==> config.mk <==
export PLATFORM = asap7
export DESIGN_NAME = byte_unstriping_deskew
export DESIGN_NICKNAME = d
export VERILOG_FILES = /design/src/rtl/byte_unstriping_deskew.sv
export SDC_FILE = /design/constraint.sdc
export NUM_CORES = 1
export LEC_CHECK = 0
export ABC_AREA = 1
export BUFFER_PORTS_ARGS = -buffer_cell BUFx2_ASAP7_75t_R
export CORE_MARGIN = 1
export CORE_UTILIZATION = 45
export CORNER = WC
export CTS_BUF_LIST = BUFx16f_ASAP7_75t_R
export CTS_CLUSTER_DIAMETER = 25
export CTS_CLUSTER_SIZE = 28
export DETAILED_ROUTE_END_ITERATION = 10
export PLACE_DENSITY = 0.73
export SLEW_MARGIN = 20
export SYNTH_ARGS = -nofsm -noshare
export SYNTH_HDL_FRONTEND = slang
export SYNTH_SLANG_ARGS = --single-unit
export TNS_END_PERCENT = 50
==> constraint.sdc <==
# times in ps, capacitances in fF
create_clock -name clk_2f -period 430 [get_ports clk_2f]
set_input_delay 43 -clock clk_2f [delete_from_list [all_inputs] [get_ports clk_2f]]
set_output_delay 43 -clock clk_2f [all_outputs]
set_load 1 [all_outputs]
==> src/rtl/byte_unstriping_deskew.sv <==
// Two-lane byte unstriper with deskew.
// Each lane writes a small FIFO that absorbs inter-lane skew. Once both FIFOs
// hold data, the block interleaves lane 0 and lane 1 words into one ordered
// stream, starting with lane 0.
// Ports:
//   clk_2f    - single clock, rising edge
//   reset_L   - asynchronous active-low reset
//   lane_0/1  - lane words (lane 0 carries even words, lane 1 odd words)
//   valid_0/1 - lane qualifiers; each writes its FIFO on the edge
//   data_out  - re-ordered word, held across underruns
//   valid_out - data_out qualifier, one cycle per word
//   aligned   - high while the stream is being interleaved
//   skew_err  - sticky: one lane held data too long before alignment
//   ovf_err   - sticky: a lane FIFO overflowed
module byte_unstriping_deskew #(
    parameter int unsigned WIDTH    = 32,
    parameter int unsigned DEPTH    = 4,
    parameter int unsigned MAX_SKEW = 3
) (
    input  logic             clk_2f,
    input  logic             reset_L,
    input  logic [WIDTH-1:0] lane_0,
    input  logic             valid_0,
    input  logic [WIDTH-1:0] lane_1,
    input  logic             valid_1,
    output logic [WIDTH-1:0] data_out,
    output logic             valid_out,
    output logic             aligned,
    output logic             skew_err,
    output logic             ovf_err
);

    localparam int unsigned AW = $clog2(DEPTH);
    localparam int unsigned CW = $clog2(MAX_SKEW + 1);

    typedef enum logic [1:0] {StIdle, StRun, StErr} state_e;

    state_e           state_q, state_d;
    logic             sel_q, sel_d;
    logic [CW-1:0]    skew_cnt_q, skew_cnt_d;
    logic             skew_err_q, skew_err_d;
    logic             ovf_err_q, ovf_err_d;
    logic [WIDTH-1:0] data_out_q, data_out_d;
    logic             valid_out_q, valid_out_d;

    logic [WIDTH-1:0] din [2];
    logic [WIDTH-1:0] head_lane [2];
    logic [WIDTH-1:0] head;
    logic [1:0]       in_valid, empty, full, push, pop, ovf;
    logic             running, frozen;

    assign din[0]   = lane_0;
    assign din[1]   = lane_1;
    assign in_valid = {valid_1, valid_0};
    assign running  = (state_q == StRun);
    assign frozen   = (state_q == StErr);

    // Only the lane selected by sel may pop, and only while running.
    assign pop  = running ? {sel_q & ~empty[1], ~sel_q & ~empty[0]} : 2'b00;
    // A full FIFO still accepts a write when it pops on the same edge.
    assign push = frozen ? 2'b00 : (in_valid & (~full | pop));
    assign ovf  = frozen ? 2'b00 : (in_valid & full & ~pop);
    assign head = sel_q ? head_lane[1] : head_lane[0];

    for (genvar g = 0; g < 2; g++) begin : g_lane
        logic [WIDTH-1:0] mem_q [DEPTH];
        logic [AW-1:0]    wptr_q, rptr_q;
        logic [AW:0]      cnt_q;

        assign empty[g]     = (cnt_q == '0);
        assign full[g]      = (cnt_q == (AW + 1)'(DEPTH));
        assign head_lane[g] = mem_q[rptr_q];

        // Storage needs no reset; the pointers define what is valid.
        always_ff @(posedge clk_2f) begin
            if (push[g]) begin
                mem_q[wptr_q] <= din[g];
            end
        end

        always_ff @(posedge clk_2f or negedge reset_L) begin
            if (!reset_L) begin
                wptr_q <= '0;
                rptr_q <= '0;
                cnt_q  <= '0;
            end else begin
                if (push[g]) wptr_q <= wptr_q + 1'b1;
                if (pop[g])  rptr_q <= rptr_q + 1'b1;
                case ({push[g], pop[g]})
                    2'b10:   cnt_q <= cnt_q + 1'b1;
                    2'b01:   cnt_q <= cnt_q - 1'b1;
                    default: cnt_q <= cnt_q;
                endcase
            end
        end
    end

    // State register.
    always_ff @(posedge clk_2f or negedge reset_L) begin
        if (!reset_L) begin
            state_q     <= StIdle;
            sel_q       <= 1'b0;
            skew_cnt_q  <= '0;
            skew_err_q  <= 1'b0;
            ovf_err_q   <= 1'b0;
            data_out_q  <= '0;
            valid_out_q <= 1'b0;
        end else begin
            state_q     <= state_d;
            sel_q       <= sel_d;
            skew_cnt_q  <= skew_cnt_d;
            skew_err_q  <= skew_err_d;
            ovf_err_q   <= ovf_err_d;
            data_out_q  <= data_out_d;
            valid_out_q <= valid_out_d;
        end
    end

    // Next-state logic.
    always_comb begin
        state_d    = state_q;
        sel_d      = sel_q;
        skew_cnt_d = skew_cnt_q;
        skew_err_d = skew_err_q;
        ovf_err_d  = ovf_err_q;
        unique case (state_q)
            StIdle: begin
                if (!empty[0] && !empty[1]) begin
                    state_d    = StRun;
                    sel_d      = 1'b0;
                    skew_cnt_d = '0;
                end else if (empty[0] && empty[1]) begin
                    skew_cnt_d = '0;
                end else begin
                    skew_cnt_d = skew_cnt_q + 1'b1;
                    if (skew_cnt_d == CW'(MAX_SKEW)) begin
                        skew_err_d = 1'b1;
                        state_d    = StErr;
                    end
                end
            end
            StRun: begin
                if (|pop) sel_d = ~sel_q;
            end
            StErr: begin
            end
            default: state_d = StErr;
        endcase
        // Overflow can coincide with a skew error; both flags set.
        if (|ovf) begin
            ovf_err_d = 1'b1;
            state_d   = StErr;
        end
    end

    // Outputs.
    always_comb begin
        aligned     = (state_q == StRun);
        valid_out_d = (|pop) && (state_d != StErr);
        data_out_d  = (|pop) ? head : data_out_q;
    end

    assign data_out  = data_out_q;
    assign valid_out = valid_out_q;
    assign skew_err  = skew_err_q;
    assign ovf_err   = ovf_err_q;

endmodule

==> asap7_excerpts/config.mk <==
# Some lines of asap7/config.mk
# A value set with ?= is a default, which the design's own settings replace.
export DONT_USE_CELLS          = *x1p*_ASAP7* *xp*_ASAP7*
export DONT_USE_CELLS          += SDF* ICG*
export IO_PLACER_H             ?= M4
export IO_PLACER_V             ?= M5
export MIN_ROUTING_LAYER       ?= M2
export MIN_CLK_ROUTING_LAYER   ?= M4
export MAX_ROUTING_LAYER       ?= M7
==> asap7_excerpts/tech.lef <==
# Some lines of asap7/lef/asap7_tech_1x_201209.lef
LAYER M2
  TYPE ROUTING ;
  DIRECTION HORIZONTAL ;
  WIDTH 0.018 ;
  PITCH 0.045 0.036 ;
END M2
LAYER M3
  TYPE ROUTING ;
  DIRECTION VERTICAL ;
  PITCH 0.036 ;
  WIDTH 0.018 ;
END M3
LAYER M4
  TYPE ROUTING ;
  DIRECTION HORIZONTAL ;
  PITCH 0.048 ;
  WIDTH 0.024 ;
END M4
LAYER M5
  TYPE ROUTING ;
  DIRECTION VERTICAL ;
  PITCH 0.048 ;
  WIDTH 0.024 ;
END M5
LAYER M6
  TYPE ROUTING ;
  DIRECTION HORIZONTAL ;
  PITCH 0.064 ;
  WIDTH 0.032 ;
END M6
LAYER M7
  TYPE ROUTING ;
  DIRECTION VERTICAL ;
  PITCH 0.064 ;
  WIDTH 0.032 ;
  TYPE ROUTING ;
  DIRECTION VERTICAL ;
END M7
# Some lines of asap7/lef/asap7sc7p5t_28_R_1x_220121a.lef
SITE asap7sc7p5t
  CLASS CORE ;
  SIZE 0.054 BY 0.270 ;
END asap7sc7p5t
==> asap7_excerpts/setRC.tcl <==
# Some lines of asap7/setRC.tcl
# Resistance in kohm and capacitance in fF, per um of wire. Final timing uses extracted values instead.
set_layer_rc -layer M2 -resistance 4.62311E-02 -capacitance 1.84542E-01
set_layer_rc -layer M3 -resistance 3.63251E-02 -capacitance 1.53955E-01
set_layer_rc -layer M4 -resistance 2.03083E-02 -capacitance 1.89434E-01
set_layer_rc -layer M5 -resistance 1.93005E-02 -capacitance 1.71593E-01
set_layer_rc -layer M6 -resistance 1.18619E-02 -capacitance 1.76146E-01
set_layer_rc -layer M7 -resistance 1.25311E-02 -capacitance 1.47030E-01
set_wire_rc -signal -resistance 3.23151E-02 -capacitance 1.73323E-01
set_wire_rc -clock -resistance 5.13971E-02 -capacitance 1.44549E-01
==> asap7_excerpts/cells.lib <==
/* Parts of the Liberty data used for synthesis and timing (excerpt, values as in the source).
   Cells: for some kinds of gate, the type with the most total area after synthesis (run 1). It also
   covers part of the worst setup path after layout (run 1). Some of that path's arcs have their
   delay table, with only the index points near the path's slews and loads. Of an arc's conditions,
   only those that set its delay on the path are kept. The other tables are samples, cut to their
   first index points. All files have the units and conditions of the first. Other cells, attributes
   and tables are omitted. */
/* asap7/lib/NLDM/asap7sc7p5t_AO_RVT_SS_nldm_211120.lib.gz */
library (asap7sc7p5t_AO_RVT_SS_nldm_211120) {
  delay_model : table_lookup;
  capacitive_load_unit (1,ff);
  leakage_power_unit : "1pW";
  time_unit : "1ps";
  voltage_unit : "1V";
  nom_temperature : 100;
  nom_voltage : 0.63;
  operating_conditions (PVT_0P63V_100C) {
    process : 1;
    temperature : 100;
    voltage : 0.63;
  }
  lu_table_template (delay_template_7x7_x1) {
    variable_1 : input_net_transition;
    variable_2 : total_output_net_capacitance;
  }
  cell (AO21x1_ASAP7_75t_R) {
    area : 0.08748;
    leakage_power () {
      value : 1595.57;
    }
    pin (Y) {
      direction : output;
      function : "(A1 * A2) + (B)";
      max_capacitance : 46.08;
    }
    pin (A1) {
      direction : input;
      capacitance : 0.514506;
    }
    pin (A2) {
      direction : input;
      capacitance : 0.528252;
    }
    pin (B) {
      direction : input;
      capacitance : 0.529141;
    }
  }
  cell (AOI21x1_ASAP7_75t_R) {
    area : 0.11664;
    pin (Y) {
      direction : output;
      function : "(!A1 * !B) + (!A2 * !B)";
      max_capacitance : 23.04;
      timing () {
        related_pin : "B";
        timing_sense : negative_unate;
        timing_type : combinational;
        when : "(A1 * !A2)";
        cell_rise (delay_template_7x7_x1) {
          index_1 ("10, 20, 40");
          index_2 ("1.44, 2.88, 5.76");
          values ( \
            "21.2389, 30.6509, 48.9096", \
            "24.1901, 33.5064, 51.896", \
            "30.3571, 39.7861, 58.305" \
          );
        }
      }
    }
    pin (A1) {
      direction : input;
      capacitance : 1.02945;
    }
    pin (A2) {
      direction : input;
      capacitance : 0.885352;
    }
    pin (B) {
      direction : input;
      capacitance : 1.06635;
    }
  }
}
/* asap7/lib/NLDM/asap7sc7p5t_INVBUF_RVT_SS_nldm_220122.lib.gz */
library (asap7sc7p5t_INVBUF_RVT_SS_nldm_211120) {
  lu_table_template (delay_template_7x7_x1) {
    variable_1 : input_net_transition;
    variable_2 : total_output_net_capacitance;
  }
  cell (BUFx12f_ASAP7_75t_R) {
    area : 0.26244;
    pin (Y) {
      direction : output;
      function : "A";
      max_capacitance : 368.64;
      timing () {
        related_pin : "A";
        timing_sense : positive_unate;
        timing_type : combinational;
        cell_rise (delay_template_7x7_x1) {
          index_1 ("20, 40, 80");
          index_2 ("23.04, 46.08");
          values ( \
            "37.3318, 50.3473", \
            "43.8158, 56.9376", \
            "53.2984, 66.4738" \
          );
        }
      }
    }
    pin (A) {
      direction : input;
      capacitance : 2.17579;
    }
  }
  cell (INVx8_ASAP7_75t_R) {
    area : 0.1458;
    pin (Y) {
      direction : output;
      function : "!A";
      max_capacitance : 368.64;
      timing () {
        related_pin : "A";
        timing_sense : negative_unate;
        timing_type : combinational;
        cell_rise (delay_template_7x7_x1) {
          index_1 ("80, 160");
          index_2 ("5.76, 11.52");
          values ( \
            "25.5832, 35.2043", \
            "33.3801, 46.459" \
          );
        }
      }
    }
    pin (A) {
      direction : input;
      capacitance : 4.27389;
    }
  }
}
/* asap7/lib/NLDM/asap7sc7p5t_OA_RVT_SS_nldm_211120.lib.gz */
library (asap7sc7p5t_OA_RVT_SS_nldm_211120) {
  lu_table_template (delay_template_7x7_x1) {
    variable_1 : input_net_transition;
    variable_2 : total_output_net_capacitance;
  }
  power_lut_template (power_template_7x7_x1) {
    variable_1 : input_transition_time;
    variable_2 : total_output_net_capacitance;
  }
  cell (OAI21x1_ASAP7_75t_R) {
    area : 0.11664;
    leakage_power () {
      value : 1909.21;
    }
    pin (Y) {
      direction : output;
      function : "(!A1 * !A2) + (!B)";
      max_capacitance : 46.08;
      timing () {
        related_pin : "A2";
        timing_sense : negative_unate;
        timing_type : combinational;
        cell_fall (delay_template_7x7_x1) {
          index_1 ("20, 40");
          index_2 ("1.44, 2.88");
          values ( \
            "18.25, 24.5321", \
            "22.7291, 29.7873" \
          );
        }
      }
      internal_power () {
        related_pin : "B";
        when : "(!A1 * A2)";
        rise_power (power_template_7x7_x1) {
          index_1 ("5, 10, 20");
          index_2 ("0.72, 1.44");
          values ( \
            "0.260313, 0.26357", \
            "0.255686, 0.258936", \
            "0.249446, 0.253824" \
          );
        }
      }
    }
    pin (A1) {
      direction : input;
      capacitance : 1.02824;
    }
    pin (A2) {
      direction : input;
      capacitance : 0.874367;
    }
    pin (B) {
      direction : input;
      capacitance : 1.16756;
    }
  }
}
/* asap7/lib/NLDM/asap7sc7p5t_SEQ_RVT_SS_nldm_220123.lib */
library (asap7sc7p5t_SEQ_RVT_SS_nldm_220123) {
  power_lut_template (passive_power_template_7x1) {
    variable_1 : input_transition_time;
  }
  cell (DFFHQNx1_ASAP7_75t_R) {
    area : 0.2916;
    leakage_power () {
      value : 3148.24;
    }
    pin (QN) {
      direction : output;
      function : "IQN";
      max_capacitance : 46.08;
    }
    pin (CLK) {
      direction : input;
      capacitance : 0.446638;
      internal_power () {
        when : "(!D * !QN)";
        fall_power (passive_power_template_7x1) {
          index_1 ("5, 10");
          values ( \
            "0.451302, 0.449199" \
          );
        }
      }
    }
    pin (D) {
      direction : input;
      capacitance : 0.524726;
    }
    ff (IQN,IQNN) {
      clocked_on : "CLK";
      next_state : "!D";
    }
  }
}
/* asap7/lib/NLDM/asap7sc7p5t_SIMPLE_RVT_SS_nldm_211120.lib.gz */
library (asap7sc7p5t_SIMPLE_RVT_SS_nldm_211120) {
  lu_table_template (delay_template_7x7_x1) {
    variable_1 : input_net_transition;
    variable_2 : total_output_net_capacitance;
  }
  cell (NAND2x1_ASAP7_75t_R) {
    area : 0.08748;
    leakage_power () {
      value : 1019.9;
    }
    pin (Y) {
      direction : output;
      function : "(!A) + (!B)";
      max_capacitance : 46.08;
      timing () {
        related_pin : "B";
        timing_sense : negative_unate;
        timing_type : combinational;
        cell_fall (delay_template_7x7_x1) {
          index_1 ("40, 80, 160");
          index_2 ("0.72, 1.44");
          values ( \
            "17.6222, 22.6604", \
            "22.5577, 29.4689", \
            "28.3729, 38.0318" \
          );
        }
      }
    }
    pin (A) {
      direction : input;
      capacitance : 0.924899;
    }
    pin (B) {
      direction : input;
      capacitance : 0.924444;
    }
  }
}
; Use of the excerpt's cells after synthesis (run 1)
[synth_cell_usage]
columns = lib_cell, count, area_um2
row1 = DFFHQNx1, 256, 74.650
row2 = OAI21x1, 299, 34.875
row3 = NAND2x1, 280, 24.494
row4 = AO21x1, 206, 18.021
row5 = AOI21x1, 29, 3.383
row6 = BUFx12f, 7, 1.837
row7 = INVx8, 1, 0.146
row8 = other types (25), 420, 56.702
row9 = total, 1498, 214.107

; Slew, load and delay along the final worst setup path (run 1)
; Loads are pin plus wire capacitance. Wire resistance can move a delay away from a plain table lookup.
[layout_launch]
kind = flip-flop to flip-flop
launch_clk_at_ps = 99.3
[layout_arcs]
columns = lib_cell, pins, edge_in_out, wire_delay_in_ps, input_slew_ps, load_fF, cell_delay_ps, t_out_ps
row1 = DFFASRHQNx1, CLK -> QN, rise -> fall, 0.0, 27.3, 4.98, 126.7, 225.9
row2 = INVx8, A -> Y, fall -> rise, 0.5, 83.5, 7.04, 27.9, 254.4
row3 = OAI21x1, A2 -> Y, rise -> fall, 0.2, 35.1, 1.70, 22.8, 277.4
row4 = AOI21x1, B -> Y, fall -> rise, 0.1, 27.7, 5.31, 50.9, 328.4
row5 = NAND2x2, A -> Y, rise -> fall, 1.3, 88.3, 5.09, 36.1, 365.8
row6 = NOR2x2, B -> Y, fall -> rise, 0.3, 40.8, 8.07, 44.2, 410.3
row7 = BUFx12f, A -> Y, rise -> rise, 1.3, 69.2, 24.27, 45.4, 457.0
row8 = NAND2x1, B -> Y, rise -> fall, 12.6, 56.9, 1.31, 24.5, 494.1
row9 = OAI21x1, B -> Y, fall -> rise, 0.1, 27.4, 0.60, 14.1, 508.3
[layout_path_end]
arrival_ps = 508.3
required_time_ps = 504.9
path_slack_ps = -3.4

==> results list, run 1 <==
- TritonCTS built the clock tree.
- Proportion of netlist area held by the largest area contributor: 34.9%
- Total Routing Usage GR: 8.82%
- In this run the count of I/O pins placed on the die edge is 104.
* Number of placement rows: 80
- The synthesized netlist contains 32 unique library cells.
- In this run the remaining antenna-violating nets after routing total 0.
* Violated checks: negative setup slack
* Buffer cell driving the clock tree root: BUFx16f
* Horizontal die dimension: 23.8 µm
* M4 Routed Length: 293 µm
* Async set-reset flop share out of synthesis: 17.4%
- The number of hold violations in the final report came to 0.
- The run finished, with violations left.
- Final Power: 3.38 mW
* Via-per-instance ratio: 7.29
- Detail-routed net length per standard cell: 2.19 µm
- R2R depth: 8
* Clk sinks: 310
* Switching Power: 1.20 mW
- Detailed routing placed a total of 2020 µm of wire on M3.
- Proportion of total power due to net switching: 35.5%
- Average size of a mapped cell: 0.143 µm²
- Post-synth top area cell: DFFHQNx1
- Depth of the CTS H-tree: 1
* DIE HEIGHT: 23.8 µm
- In this design, the stage delay of the slowest critical-path cell is 127 ps.
- Top FF cell, synth: DFFHQNx1
- 0 antenna diodes ended up in the layout.
- By area, the combinational part of the netlist is dominated by compound AO/OA/AOI/OAI gates.
- The die covers 567 µm².
- Congestion Overflow GR: 0
- Critical Path RT: 505 ps
* P&R area growth vs syn: 14.0%
- Register-to-register setup slack: -3 ps
* Cell occurring most often along the worst timing path: OAI21x1
* Top area cells in the synthesized netlist: DFFHQNx1 (35%), OAI21x1 (16%), NAND2x1 (11%)
- For this run, the detailed router's first-pass iteration total came to 3.
* Fin crit period: 433 ps
- Cells traversed along the worst timing path: INVx8 -> OAI21x1 -> AOI21x1 -> NAND2x2 -> NOR2x2 -> BUFx12f -> NAND2x1 -> OAI21x1
* Least setup slack across all paths after layout: -3.42 ps
- By instance count, the leading cell after synthesis is OAI21x1.
* Simple-gate portion of the synthesized area: 18.9%
* CP endpoint kind: flip-flop
* M2 Routed Length: 1730 µm
- The path with the worst hold slack has its endpoint at g_lane[1].mem_q[0][21].
- For this run, the post-layout net count is 1798.
* Hold crit path type: in2reg
- The largest individual stage delay along the critical path comes from the cell DFFASRHQNx1.
- Timing startpoint of the critical path: state_q[0]
* Startpoint of the worst-slack reg-to-reg timing path: state_q[0]
- Starting density of the core: 45.5%
- Clock buffers created by TritonCTS: 15
- The worst register-to-register path ends at g_lane[1].mem_q[3][25].
- Setup skew after layout: 10.3 ps
- The number of slew-limit violations in the final report came to 0.
- Synthesis warning total: 1
- Final HPWL from detailed placement: 3010 µm
- Sorting the synthesized cells by how often they occur yields OAI21x1 (299), NAND2x1 (280), DFFHQNx1 (256), AO21x1 (206), INVx1 (58).
- The first global-routing pass estimated 6550 µm of wire.
* Slew @ Worst Pin: 177 ps
- Peak fanout along the critical path: 22
- Fin Setup TNS: -24.7 ps
* Wirelength, routed: 4150 µm
- Entering global routing, the biggest net connects 65 pins.
- Headroom to the max-slew limit came out at 44.7%.
* Post-synthesis instance area: 214 µm²
- Hold Startpoint: lane_1[21]
* Path type of the worst setup path: reg2reg
* Floorplan Core Area: 470 µm²
* Detailed Route Iter0 Violations: 173
- Sequential cells account for 45.2% of the total power.
* Adder-cell share of the synthesized area: 0%
* Max-cap violations: 0
* Weighted congestion reported at the end of routability-driven placement: 0.556
- Layout cell share with drive strength beyond 1: 27.7%
- STA classifies the critical path startpoint as a flip-flop.
- In this run, the clock network consumes 12.6% of the power.
* Max Clk Rate: 2310 MHz
- Vias post-DR: 13800
- DRC violations left: 0
- Summing the areas of all compound-gate instances in the mapped netlist gives 29.2% of the synthesized area.
- Data arrives at the worst endpoint at 508 ps.
* Instance count along the most critical hold path: 4
- Internal power component: 2.18 mW
- After clock tree synthesis, the clock-pin slew on the worst setup and hold paths is 30 ps.
- Synthesis produced a netlist whose cell count is 1498.
- The synthesized netlist devotes 0.974% of its cell area to XOR and XNOR gates.
- Combinational logic is responsible for 42.1% of the overall power.
- Portion of the clock cycle consumed by the worst path in the final layout: 101%
* Register bit count reported by yosys: 310
* # port buffers: 103
* Power density cells: 13800 mW/mm²
- RSZ-0062 raised after global routing: true
- Setup violations remaining at the end of the flow were counted as 10.
* Maximum clock path buffer count: 3
* Sequential element share of the synthesized area: 44.4%
* Vias in the first global route: 12700
* Leakage component of the power: 2830 nW
- The worst-case IR drop observed on VDD is 7380 µV.
- Clock latency at the later pin of the worst-skew pair: 99 ps
## routing by layer
metal / global-route usage, % / vias to the layer above / part of all wire (%)
M7: 0 / - / 0
M2: 22.2 / 7763 / 42
M6: 0 / 0 / 0
M4: 1.40 / 83 / 7.1
M5: 1.48 / 0 / 2.6
M1: - / 5395 / -
M3: 17.8 / 586 / 49
## flip-flops by register name, summed over array words and instances, names as in the netlist
signal / flops
ovf_err: 1
data_out: 32
valid_out: 1
skew_cnt_q: 2
skew_err: 1
sel_q: 1
g_lane.wptr_q: 4
state_q: 2
g_lane.cnt_q: 6
g_lane.rptr_q: 4
g_lane.mem_q: 256
## cell usage in the layout, fill, tap and decap left out, types with 27 or more instances in the layout
master	count
NAND2x1	222
DFFASRHQNx1	54
INVx1	62
AND2x2	46
BUFx6f	33
TIEHIx1	54
AO21x1	206
OAI21x1	299
DFFHQNx1	256
AOI21x1	29
BUFx2	206
OAI22x1	27
NAND2x2	91
## worst max-delay path by stage
stage | end | slack [ps]
6_report | g_lane[1].mem_q[3][25] | -3
4_1_cts | g_lane[0].mem_q[0][24] | -9
2_1_floorplan | g_lane[0].mem_q[3][15] | -21
3_3_place_gp | g_lane[1].mem_q[2][19] | -4
5_1_grt | g_lane[1].mem_q[2][11] | -16
3_5_place_dp | g_lane[1].mem_q[2][19] | -10
## metrics by stage
stage               worst slack (ps)  utilization (%)  instance area [µm²]  cells  hold slack [ps]
global route                   -16.0             51.9                  244   1898             7.44
global placement               -4.17             49.0                  230   1792             74.0
finish                         -3.42             51.9                  244   1898             8.00
detailed placement             -10.5             49.0                  230   1792             75.0
CTS                            -8.70             51.5                  242   1890             4.01
floorplan                      -21.1                -                  221   1551             14.8
## what timing repair did
item,in CTS,in global routing
setup endpoints to repair,149,243
hold buffers,70,0
endpoints found under the hold margin,288,0
setup buffers,2,7
resized for setup,15,33
pin swaps,2,4
cloned,1,1
## power groups by stage
| stage | Clock (mW) | Sequential, mW | Combinational (mW) |
|---|---|---|---|
| finish | 0.426 | 1.53 | 1.42 |
| global route | 0.445 | 1.55 | 1.50 |
| CTS | 0.430 | 1.53 | 1.42 |
| detailed placement | 0 | 1.56 | 1.40 |
| global placement | 0 | 1.55 | 1.39 |
| floorplan | 0 | 1.53 | 1.19 |
## kinds of logic (layout without fill, tap and decap cells)
logic type / Yosys count / count (layout)
AOI/OAI and AO/OA: 583 / 583
and+or+nand+nor: 421 / 421
DFF: 310 / 310
buffers and inverters: 170 / 357
xor gates and xnor gates: 13 / 13
other: 1 / 54
## area by class of cell
class	instances	area (µm²)
repair buffers	272	24.5
fillers	2334	226
clock inverters	10	1.05
multi-input cells	1017	109
flip-flops and latches	310	95.1
tie cells	54	2.36
clock buffers	15	4.81
inverters	60	2.84
well taps	160	4.67
## worst max-delay path: cells and delay by family, from the launching register on
family | cells | cell delay (ps)
buffers and inverters | 2 | 73
flip-flops | 1 | 127
AO/OA/AOI/OAI | 3 | 88
AND/OR/NAND/NOR | 3 | 105
Note: power is estimated with default switching activity, not from simulation.
==> inputs of run 2 (changes only) <==
--- a/config.mk
+++ b/config.mk
@@ -15,6 +15,7 @@
 export CTS_CLUSTER_SIZE = 28
 export DETAILED_ROUTE_END_ITERATION = 10
 export PLACE_DENSITY = 0.73
+export REMOVE_ABC_BUFFERS = 1
 export SLEW_MARGIN = 20
 export SYNTH_ARGS = -nofsm -noshare
 export SYNTH_HDL_FRONTEND = slang
==> results list, run 2 (synthesized netlist as in run 1, its figures left out) <==
* Maximum number of pins on one net before global-route repair: 46 (-29%)
* Horizontal die dimension: 23.8 µm (unchanged)
* Portion of the clock cycle consumed by the worst path in the final layout: 101% (about the same)
- Fill cell total of the finished layout: 2315 (-0.81%)
- M4 Routed Length: 333 µm (+14%)
- Dpl cells: 1797 (+0.28%)
- Buffer cell driving the clock tree root: BUFx16f
- The depth of the CTS H-tree is 1 (unchanged).
- Setup repair after global routing could not meet its margin everywhere.
- The number of slew-limit violations in the final report was 0 (unchanged).
* TritonCTS clock tree: built
- Critical Path RT: 518 ps (+13 ps)
- Run status: finished, violations left
- The number of buffers inserted during clock tree synthesis is 15 (unchanged).
- Max-cap violations: 0 (unchanged)
- Hold crit path type: in2async
* Count of antenna-violating nets left after detailed routing: 0 (unchanged)
* Number of placement rows: 80 (unchanged)
- Floorplan Core Area: 470 µm² (unchanged)
- Vias post-DR: 14100 (+1.7%)
* Critical path startpoint category: flip-flop
- Traced cell by cell, the critical path runs through INVx8 -> OAI21x1 -> AOI21x1 -> AND3x2 -> BUFx10 -> BUFx2 -> OAI21x1.
* Setup violations, final: 15 (+5)
- The detailed-routing wirelength on M2 came to 1710 µm (-1.2%).
* Reg clk slew, reported paths: 28 ps (-2 ps)
* Commonest cells after routing, fill and taps aside: OAI21x1 (299), NAND2x1 (274), DFFHQNx1 (256)
- Weighted congestion reported at the end of routability-driven placement: 0.545 (-1.8%)
* Relative slew margins: 40.1% (-4.6 points)
- The first-iteration detailed-routing DRC count was 235 (+36%).
- Clk sinks: 310 (unchanged)
- The net count of the finished layout was 1821 (+1.3%).
* Global-route wire length before repair: 6570 µm (+0.31%)
- 1st-pass router iterations: 4 (+1)
* Slowest cell on crit path: DFFASRHQNx1
* Slew @ Worst Pin: 192 ps (+14.9 ps)
- Total Routing Usage GR: 8.87% (+0.046 points)
- Register name with the most flops: g_lane.mem_q
* Peak fanout along the critical path: 25 (+14%)
- The critical path in this run is classified as reg2reg.
- Leaving out fill and tap cells, the most frequent cell in the layout is OAI21x1.
- The sequential cell area was 95.1 µm² (unchanged).
* Area enclosed by the die boundary: 567 µm² (unchanged)
- Number of top-level pins: 104 (unchanged)
* Maximum clock path buffer count: 3 (unchanged)
* Clock latency at the later pin of the worst-skew pair: 100 ps (about the same)
* Setup skew after layout: 11.9 ps (+1.62 ps)
* Number of hold violations in the final report: 0 (unchanged)
- The sum of overflow across all layers after global routing is 0 (unchanged).
- The total power divided by cell area is 13800 mW/mm² (-0.10%).
- The worst path arrival time was 521 ps (+13 ps).
- In this design, the critical path's most frequently occurring cell is OAI21x1.
- The residual DRC count came to 0 (unchanged).
- Flip-flop count of the largest register, all copies and words added: 256 (unchanged)
- DIE HEIGHT: 23.8 µm (unchanged)
- The non-filler instance count after layout was 1921 (+1.2%).
* Via-per-instance ratio: 7.32 (+0.50%)
- The routed length per placed instance came to 2.22 µm (+1.5%).
- Final antenna diode count: 0 (unchanged)
* Least setup slack across all paths after layout: -3.03 ps (+0.393 ps)
- The area added between synthesis and finish was 14.1% (about the same).
- The multi-input combinational cell area was 106 µm² (-2.8%).
- The M3 routed wirelength was 2120 µm (+5.0%).
* Delay of the slowest cell on the worst path: 126 ps (about the same)
- The final cell area excluding filler cells was 244 µm² (about the same).
- The post-detailed-routing wire length came to 4270 µm (+2.7%).
- The reported leakage power came to 2900 nW (+2.7%).
* Starting density of the core: 45.5% (unchanged)
- Worst supply voltage drop on vdd: 5050 µV (-32%)
* Post-DP Area: 228 µm² (-1.2%)
* Final HPWL from detailed placement: 2930 µm (-2.6%)
- Fin crit period: 433 ps (-0.393 ps)
- The share of post-route cells with drive strength above 1 was 25.7% (-2.0 points).
- The via count of the first global-routing pass came to 12800 (+0.64%).
* # port buffers: 103 (unchanged)
- Number of buffer and inverter stages on the critical path: 3 (+1)
- STA classifies the critical path endpoint as a flip-flop.
* Final hold slack: 11.4 ps (+3.39 ps)
* Largest delay contributor family on the critical path: flip-flops
* Max Clk Rate: 2310 MHz (about the same)
- Violated checks: negative setup slack
==> run 2: power by group <==
part / switching (mW) / internal (mW) / total (mW)
Sequential: 0.237 / 1.29 / 1.53
Combinational: 0.725 / 0.693 / 1.42
Clock: 0.230 / 0.198 / 0.428
==> run 2: stage by stage <==
stage / worst slack (ps) / setup TNS [ps] / power [mW] / util, %
2_1_floorplan: -657 / -148070 / 2.71 / -
4_1_cts: -5.67 / -36.3 / 3.37 / 50.9
3_5_place_dp: -9.95 / -232 / 2.94 / 48.4
5_1_grt: -15.4 / -1192 / 3.50 / 52.0
3_3_place_gp: -3.82 / -37.3 / 2.92 / 48.4
6_report: -3.03 / -13.5 / 3.38 / 52.0
==> run 2: final timing paths <==
kind                                        from                endpoint  slack, ps  cells past startpoint
max                                   state_q[0]  g_lane[1].mem_q[2][12]         -3                      7
min                                      reset_L            data_out[18]         11                      4
max reg2reg                           state_q[0]  g_lane[1].mem_q[2][12]         -3                      7
min reg2reg                g_lane[0].mem_q[2][7]   g_lane[0].mem_q[2][7]         74                      1
max in group asynchronous                reset_L            data_out[12]        282                      6
min in group clk_2f                   lane_1[18]  g_lane[1].mem_q[1][18]         13                      4
==> run 2: final cells by class <==
class / count / share of cell area [%]
clock buffer: 15 / 1.97
clock inverter: 10 / 0.430
inverter: 60 / 1.16
multi-input combinational: 1017 / 43.3
sequential: 310 / 38.9
tap: 160 / 1.91
tie: 54 / 0.967
timing repair buffer: 295 / 11.4
==> run 2: worst min-delay path, stage by stage <==
cell,delay (ps)
BUFx2,19
BUFx2,22
BUFx2,23
BUFx3,48
==> run 2: layer usage <==
metal / share of wire, % / track usage [%]
M5: 2.4 / 1.63
M3: 50 / 18.4
M2: 40 / 21.7
M7: 0 / 0
M4: 7.8 / 1.26
M6: 0 / 0
==> run 2: what timing repair did <==
action	in CTS	in global routing
gates resized for setup	14	52
hold buffers	67	2
cloned	2	7
endpoints found under the setup margin	111	243
pin swaps	0	8
setup buffers	0	19
hold endpoints to repair	301	12
==> inputs of run 3 (changes only) <==
--- a/config.mk
+++ b/config.mk
@@ -7,6 +7,8 @@
 export LEC_CHECK = 0
 export ABC_AREA = 1
 export BUFFER_PORTS_ARGS = -buffer_cell BUFx2_ASAP7_75t_R
+export CELL_PAD_IN_SITES_DETAIL_PLACEMENT = 1
+export CELL_PAD_IN_SITES_GLOBAL_PLACEMENT = 1
 export CORE_MARGIN = 1
 export CORE_UTILIZATION = 45
 export CORNER = WC
@@ -14,7 +16,7 @@
 export CTS_CLUSTER_DIAMETER = 25
 export CTS_CLUSTER_SIZE = 28
 export DETAILED_ROUTE_END_ITERATION = 10
-export PLACE_DENSITY = 0.73
+export PLACE_DENSITY = 0.85
 export REMOVE_ABC_BUFFERS = 1
 export SLEW_MARGIN = 20
 export SYNTH_ARGS = -nofsm -noshare
==> results list, run 3 (synthesized netlist as in run 1, its figures left out) <==
- The die width is 23.8 µm (unchanged).
* Leakage component of the power: 3060 nW (+5.4%)
- The share of post-route cells with drive strength above 1 came to 27.4% (+1.7 points).
- Commonest cells after routing, fill and taps aside: OAI21x1 (299), NAND2x1 (257), DFFHQNx1 (256)
- In this run the clock root is driven by a BUFx16f.
- The setup path with the least slack is of type reg2reg.
* Max-cap violations: 0 (unchanged)
- Setup skew after layout: 9.76 ps (-2.12 ps)
* TritonCTS clock tree: built
* Final antenna diode count: 0 (unchanged)
- RSZ-0062 raised after global routing: true
* Final HPWL from detailed placement: 3250 µm (+11%)
* Hold crit path type: in2async
- The number of hold violations in the final report is 2 (+2).
* Count of antenna-violating nets left after detailed routing: 0 (unchanged)
- The post-route fraction of the period consumed by the critical path is 108% (+7.0 points).
* Weighted congestion reported at the end of routability-driven placement: 0.546 (+0.17%)
- Final standard cell count with taps included and fillers excluded: 1935 (+0.73%)
* Maximum clock path buffer count: 3 (unchanged)
- Setup violations, final: 240 (+225)
* Congestion Overflow GR: 0 (unchanged)
* Number of top-level pins: 104 (unchanged)
- The initial core utilization is 45.5% (unchanged).
- The total number of clock tree sinks was 310 (unchanged).
* Global-route wire length before repair: 7220 µm (+9.9%)
* Slew @ Worst Pin: 232 ps (+39.7 ps)
* DRC violations left: 0 (unchanged)
- The worst setup path is launched from a flip-flop.
* # port buffers: 103 (unchanged)
- The relative max-transition margin was 27.6% (-12 points).
- Least setup slack across all paths after layout: -33.3 ps (-30.3 ps)
- The insertion delay of the later-clocked pin in the worst-skew pair was 100 ps (about the same).
- Fin crit period: 463 ps (+30.3 ps)
* DIE HEIGHT: 23.8 µm (unchanged)
- The area of the die was 567 µm² (unchanged).
- Clock buffers created by TritonCTS: 15 (unchanged)
- The depth of the CTS H-tree is 1 (unchanged).
- Dpl cells: 1818 (+1.2%)
- Post-DP Area: 229 µm² (+0.76%)
- Detailed Route Iter0 Violations: 204 (-13%)
* Final hold slack: -2.31 ps (-13.7 ps)
- Fin Setup TNS: -3263 ps (-3250 ps)
* Peak fanout along the critical path: 9 (-64%)
- The maximum number of pins on one net before global-route repair came to 53 (+15%).
- 1st-pass router iterations: 4 (unchanged)
- The maximum ir drop on the vdd rail came to 6040 µV (+20%).
* CP endpoint kind: flip-flop
- The core occupancy in the finished layout came to 52.8% (+0.78 points).
- Number of pins with negative max-slew slack in the final report: 0 (unchanged)
- Register name with the most flops: g_lane.mem_q
* Detail-routed net length per standard cell: 2.53 µm (+14%)
- The final cell area excluding filler cells came to 248 µm² (+1.5%).
* Number of placement rows: 80 (unchanged)
- The net count of the finished layout was 1837 (+0.88%).
* Most common cell after layout, fill and taps aside: OAI21x1
- The number of flip-flops in the largest register is 256 (unchanged).
- Relative to the synthesized area, the layout overhead comes to 15.8%.
- The clock transition time at the flip-flop clock pins of the worst setup and hold paths is 28 ps (about the same).
- The worst path arrival time is 552 ps (+31 ps).
- The total power divided by cell area is 13800 mW/mm² (-0.38%).
- The flow ran to the end, but the final reports show violations.
* Vias in the first global route: 13800 (+8.1%)
- The via count is 14600 (+3.5%).
- Final Power: 3.42 mW (+1.1%)
- Violated checks: negative hold slack, negative setup slack
- Wirelength, routed: 4890 µm (+15%)
- Critical Path RT: 518 ps (about the same)
* Total Routing Usage GR: 9.81% (+0.94 points)
- The maximum achievable frequency is 2160 MHz (-6.5%).
* Floorplan Core Area: 470 µm² (unchanged)
* Via-per-instance ratio: 7.52 (+2.7%)
==> run 3: cell type report <==
class / count / area, µm²
multi-input combinational: 1017 / 107
timing repair buffer: 311 / 30.4
sequential: 310 / 95.1
inverter: 60 / 2.87
tap: 160 / 4.67
fill: 3023 / 222
clock inverter: 8 / 0.962
tie: 54 / 2.36
clock buffer: 15 / 4.81
==> run 3: per-stage QoR <==
stage                     setup slack, ps  hold slack [ps]
after floorplan                      -657             14.8
after global placement              -12.5             74.2
after detailed placement            -20.9             75.0
after CTS                           -18.3             6.35
after global routing                -42.4             1.49
final                               -33.3            -2.31
==> run 3: per-layer routing <==
layer | up-vias | routed length (µm) | track usage, %
M4 | 90 | 408 | 1.55
M1 | 5471 | - | -
M5 | 0 | 111 | 1.47
M3 | 670 | 2570 | 21.9
M7 | - | 0 | 0
M2 | 8320 | 1800 | 22.4
M6 | 0 | 0 | 0
==> run 3: worst max-delay path, cell delays in order (launching register included) <==
cell	delay, ps
DFFASRHQNx1	122
INVx8	23
BUFx6f	30
NAND3x2	22
AOI21x1	41
NAND2x2	45
NOR2x2	38
BUFx6f	44
BUFx12f	32
NAND2x1	26
OAI21x1	20
==> run 3: repair_timing <==
action,in CTS,in global routing
setup endpoints to repair,277,255
resized for setup,28,97
cloned,1,12
setup buffers,7,7
hold endpoints to repair,291,0
pin swaps,1,6
hold buffers,67,0
==> run 3: power breakdown <==
group	total [mW]	internal (mW)	switching, mW
clock network	0.427	0.198	0.229
logic	1.45	0.703	0.745
registers	1.54	1.29	0.246
total	3.42	2.19	1.22
==> run 3: worst paths after layout <==
kind / from / to / slack, ps / depth (start not counted)
worst max-delay path: state_q[0] / g_lane[1].mem_q[1][23] / -33 / 10
min in group clk_2f: lane_1[15] / g_lane[1].mem_q[2][15] / 10 / 4
worst max register to register: state_q[0] / g_lane[1].mem_q[1][23] / -33 / 10
max in group asynchronous: reset_L / data_out[30] / 270 / 3
worst min-delay path: reset_L / ovf_err / -2 / 2
worst min register to register: g_lane[1].mem_q[2][5] / g_lane[1].mem_q[2][5] / 74 / 1
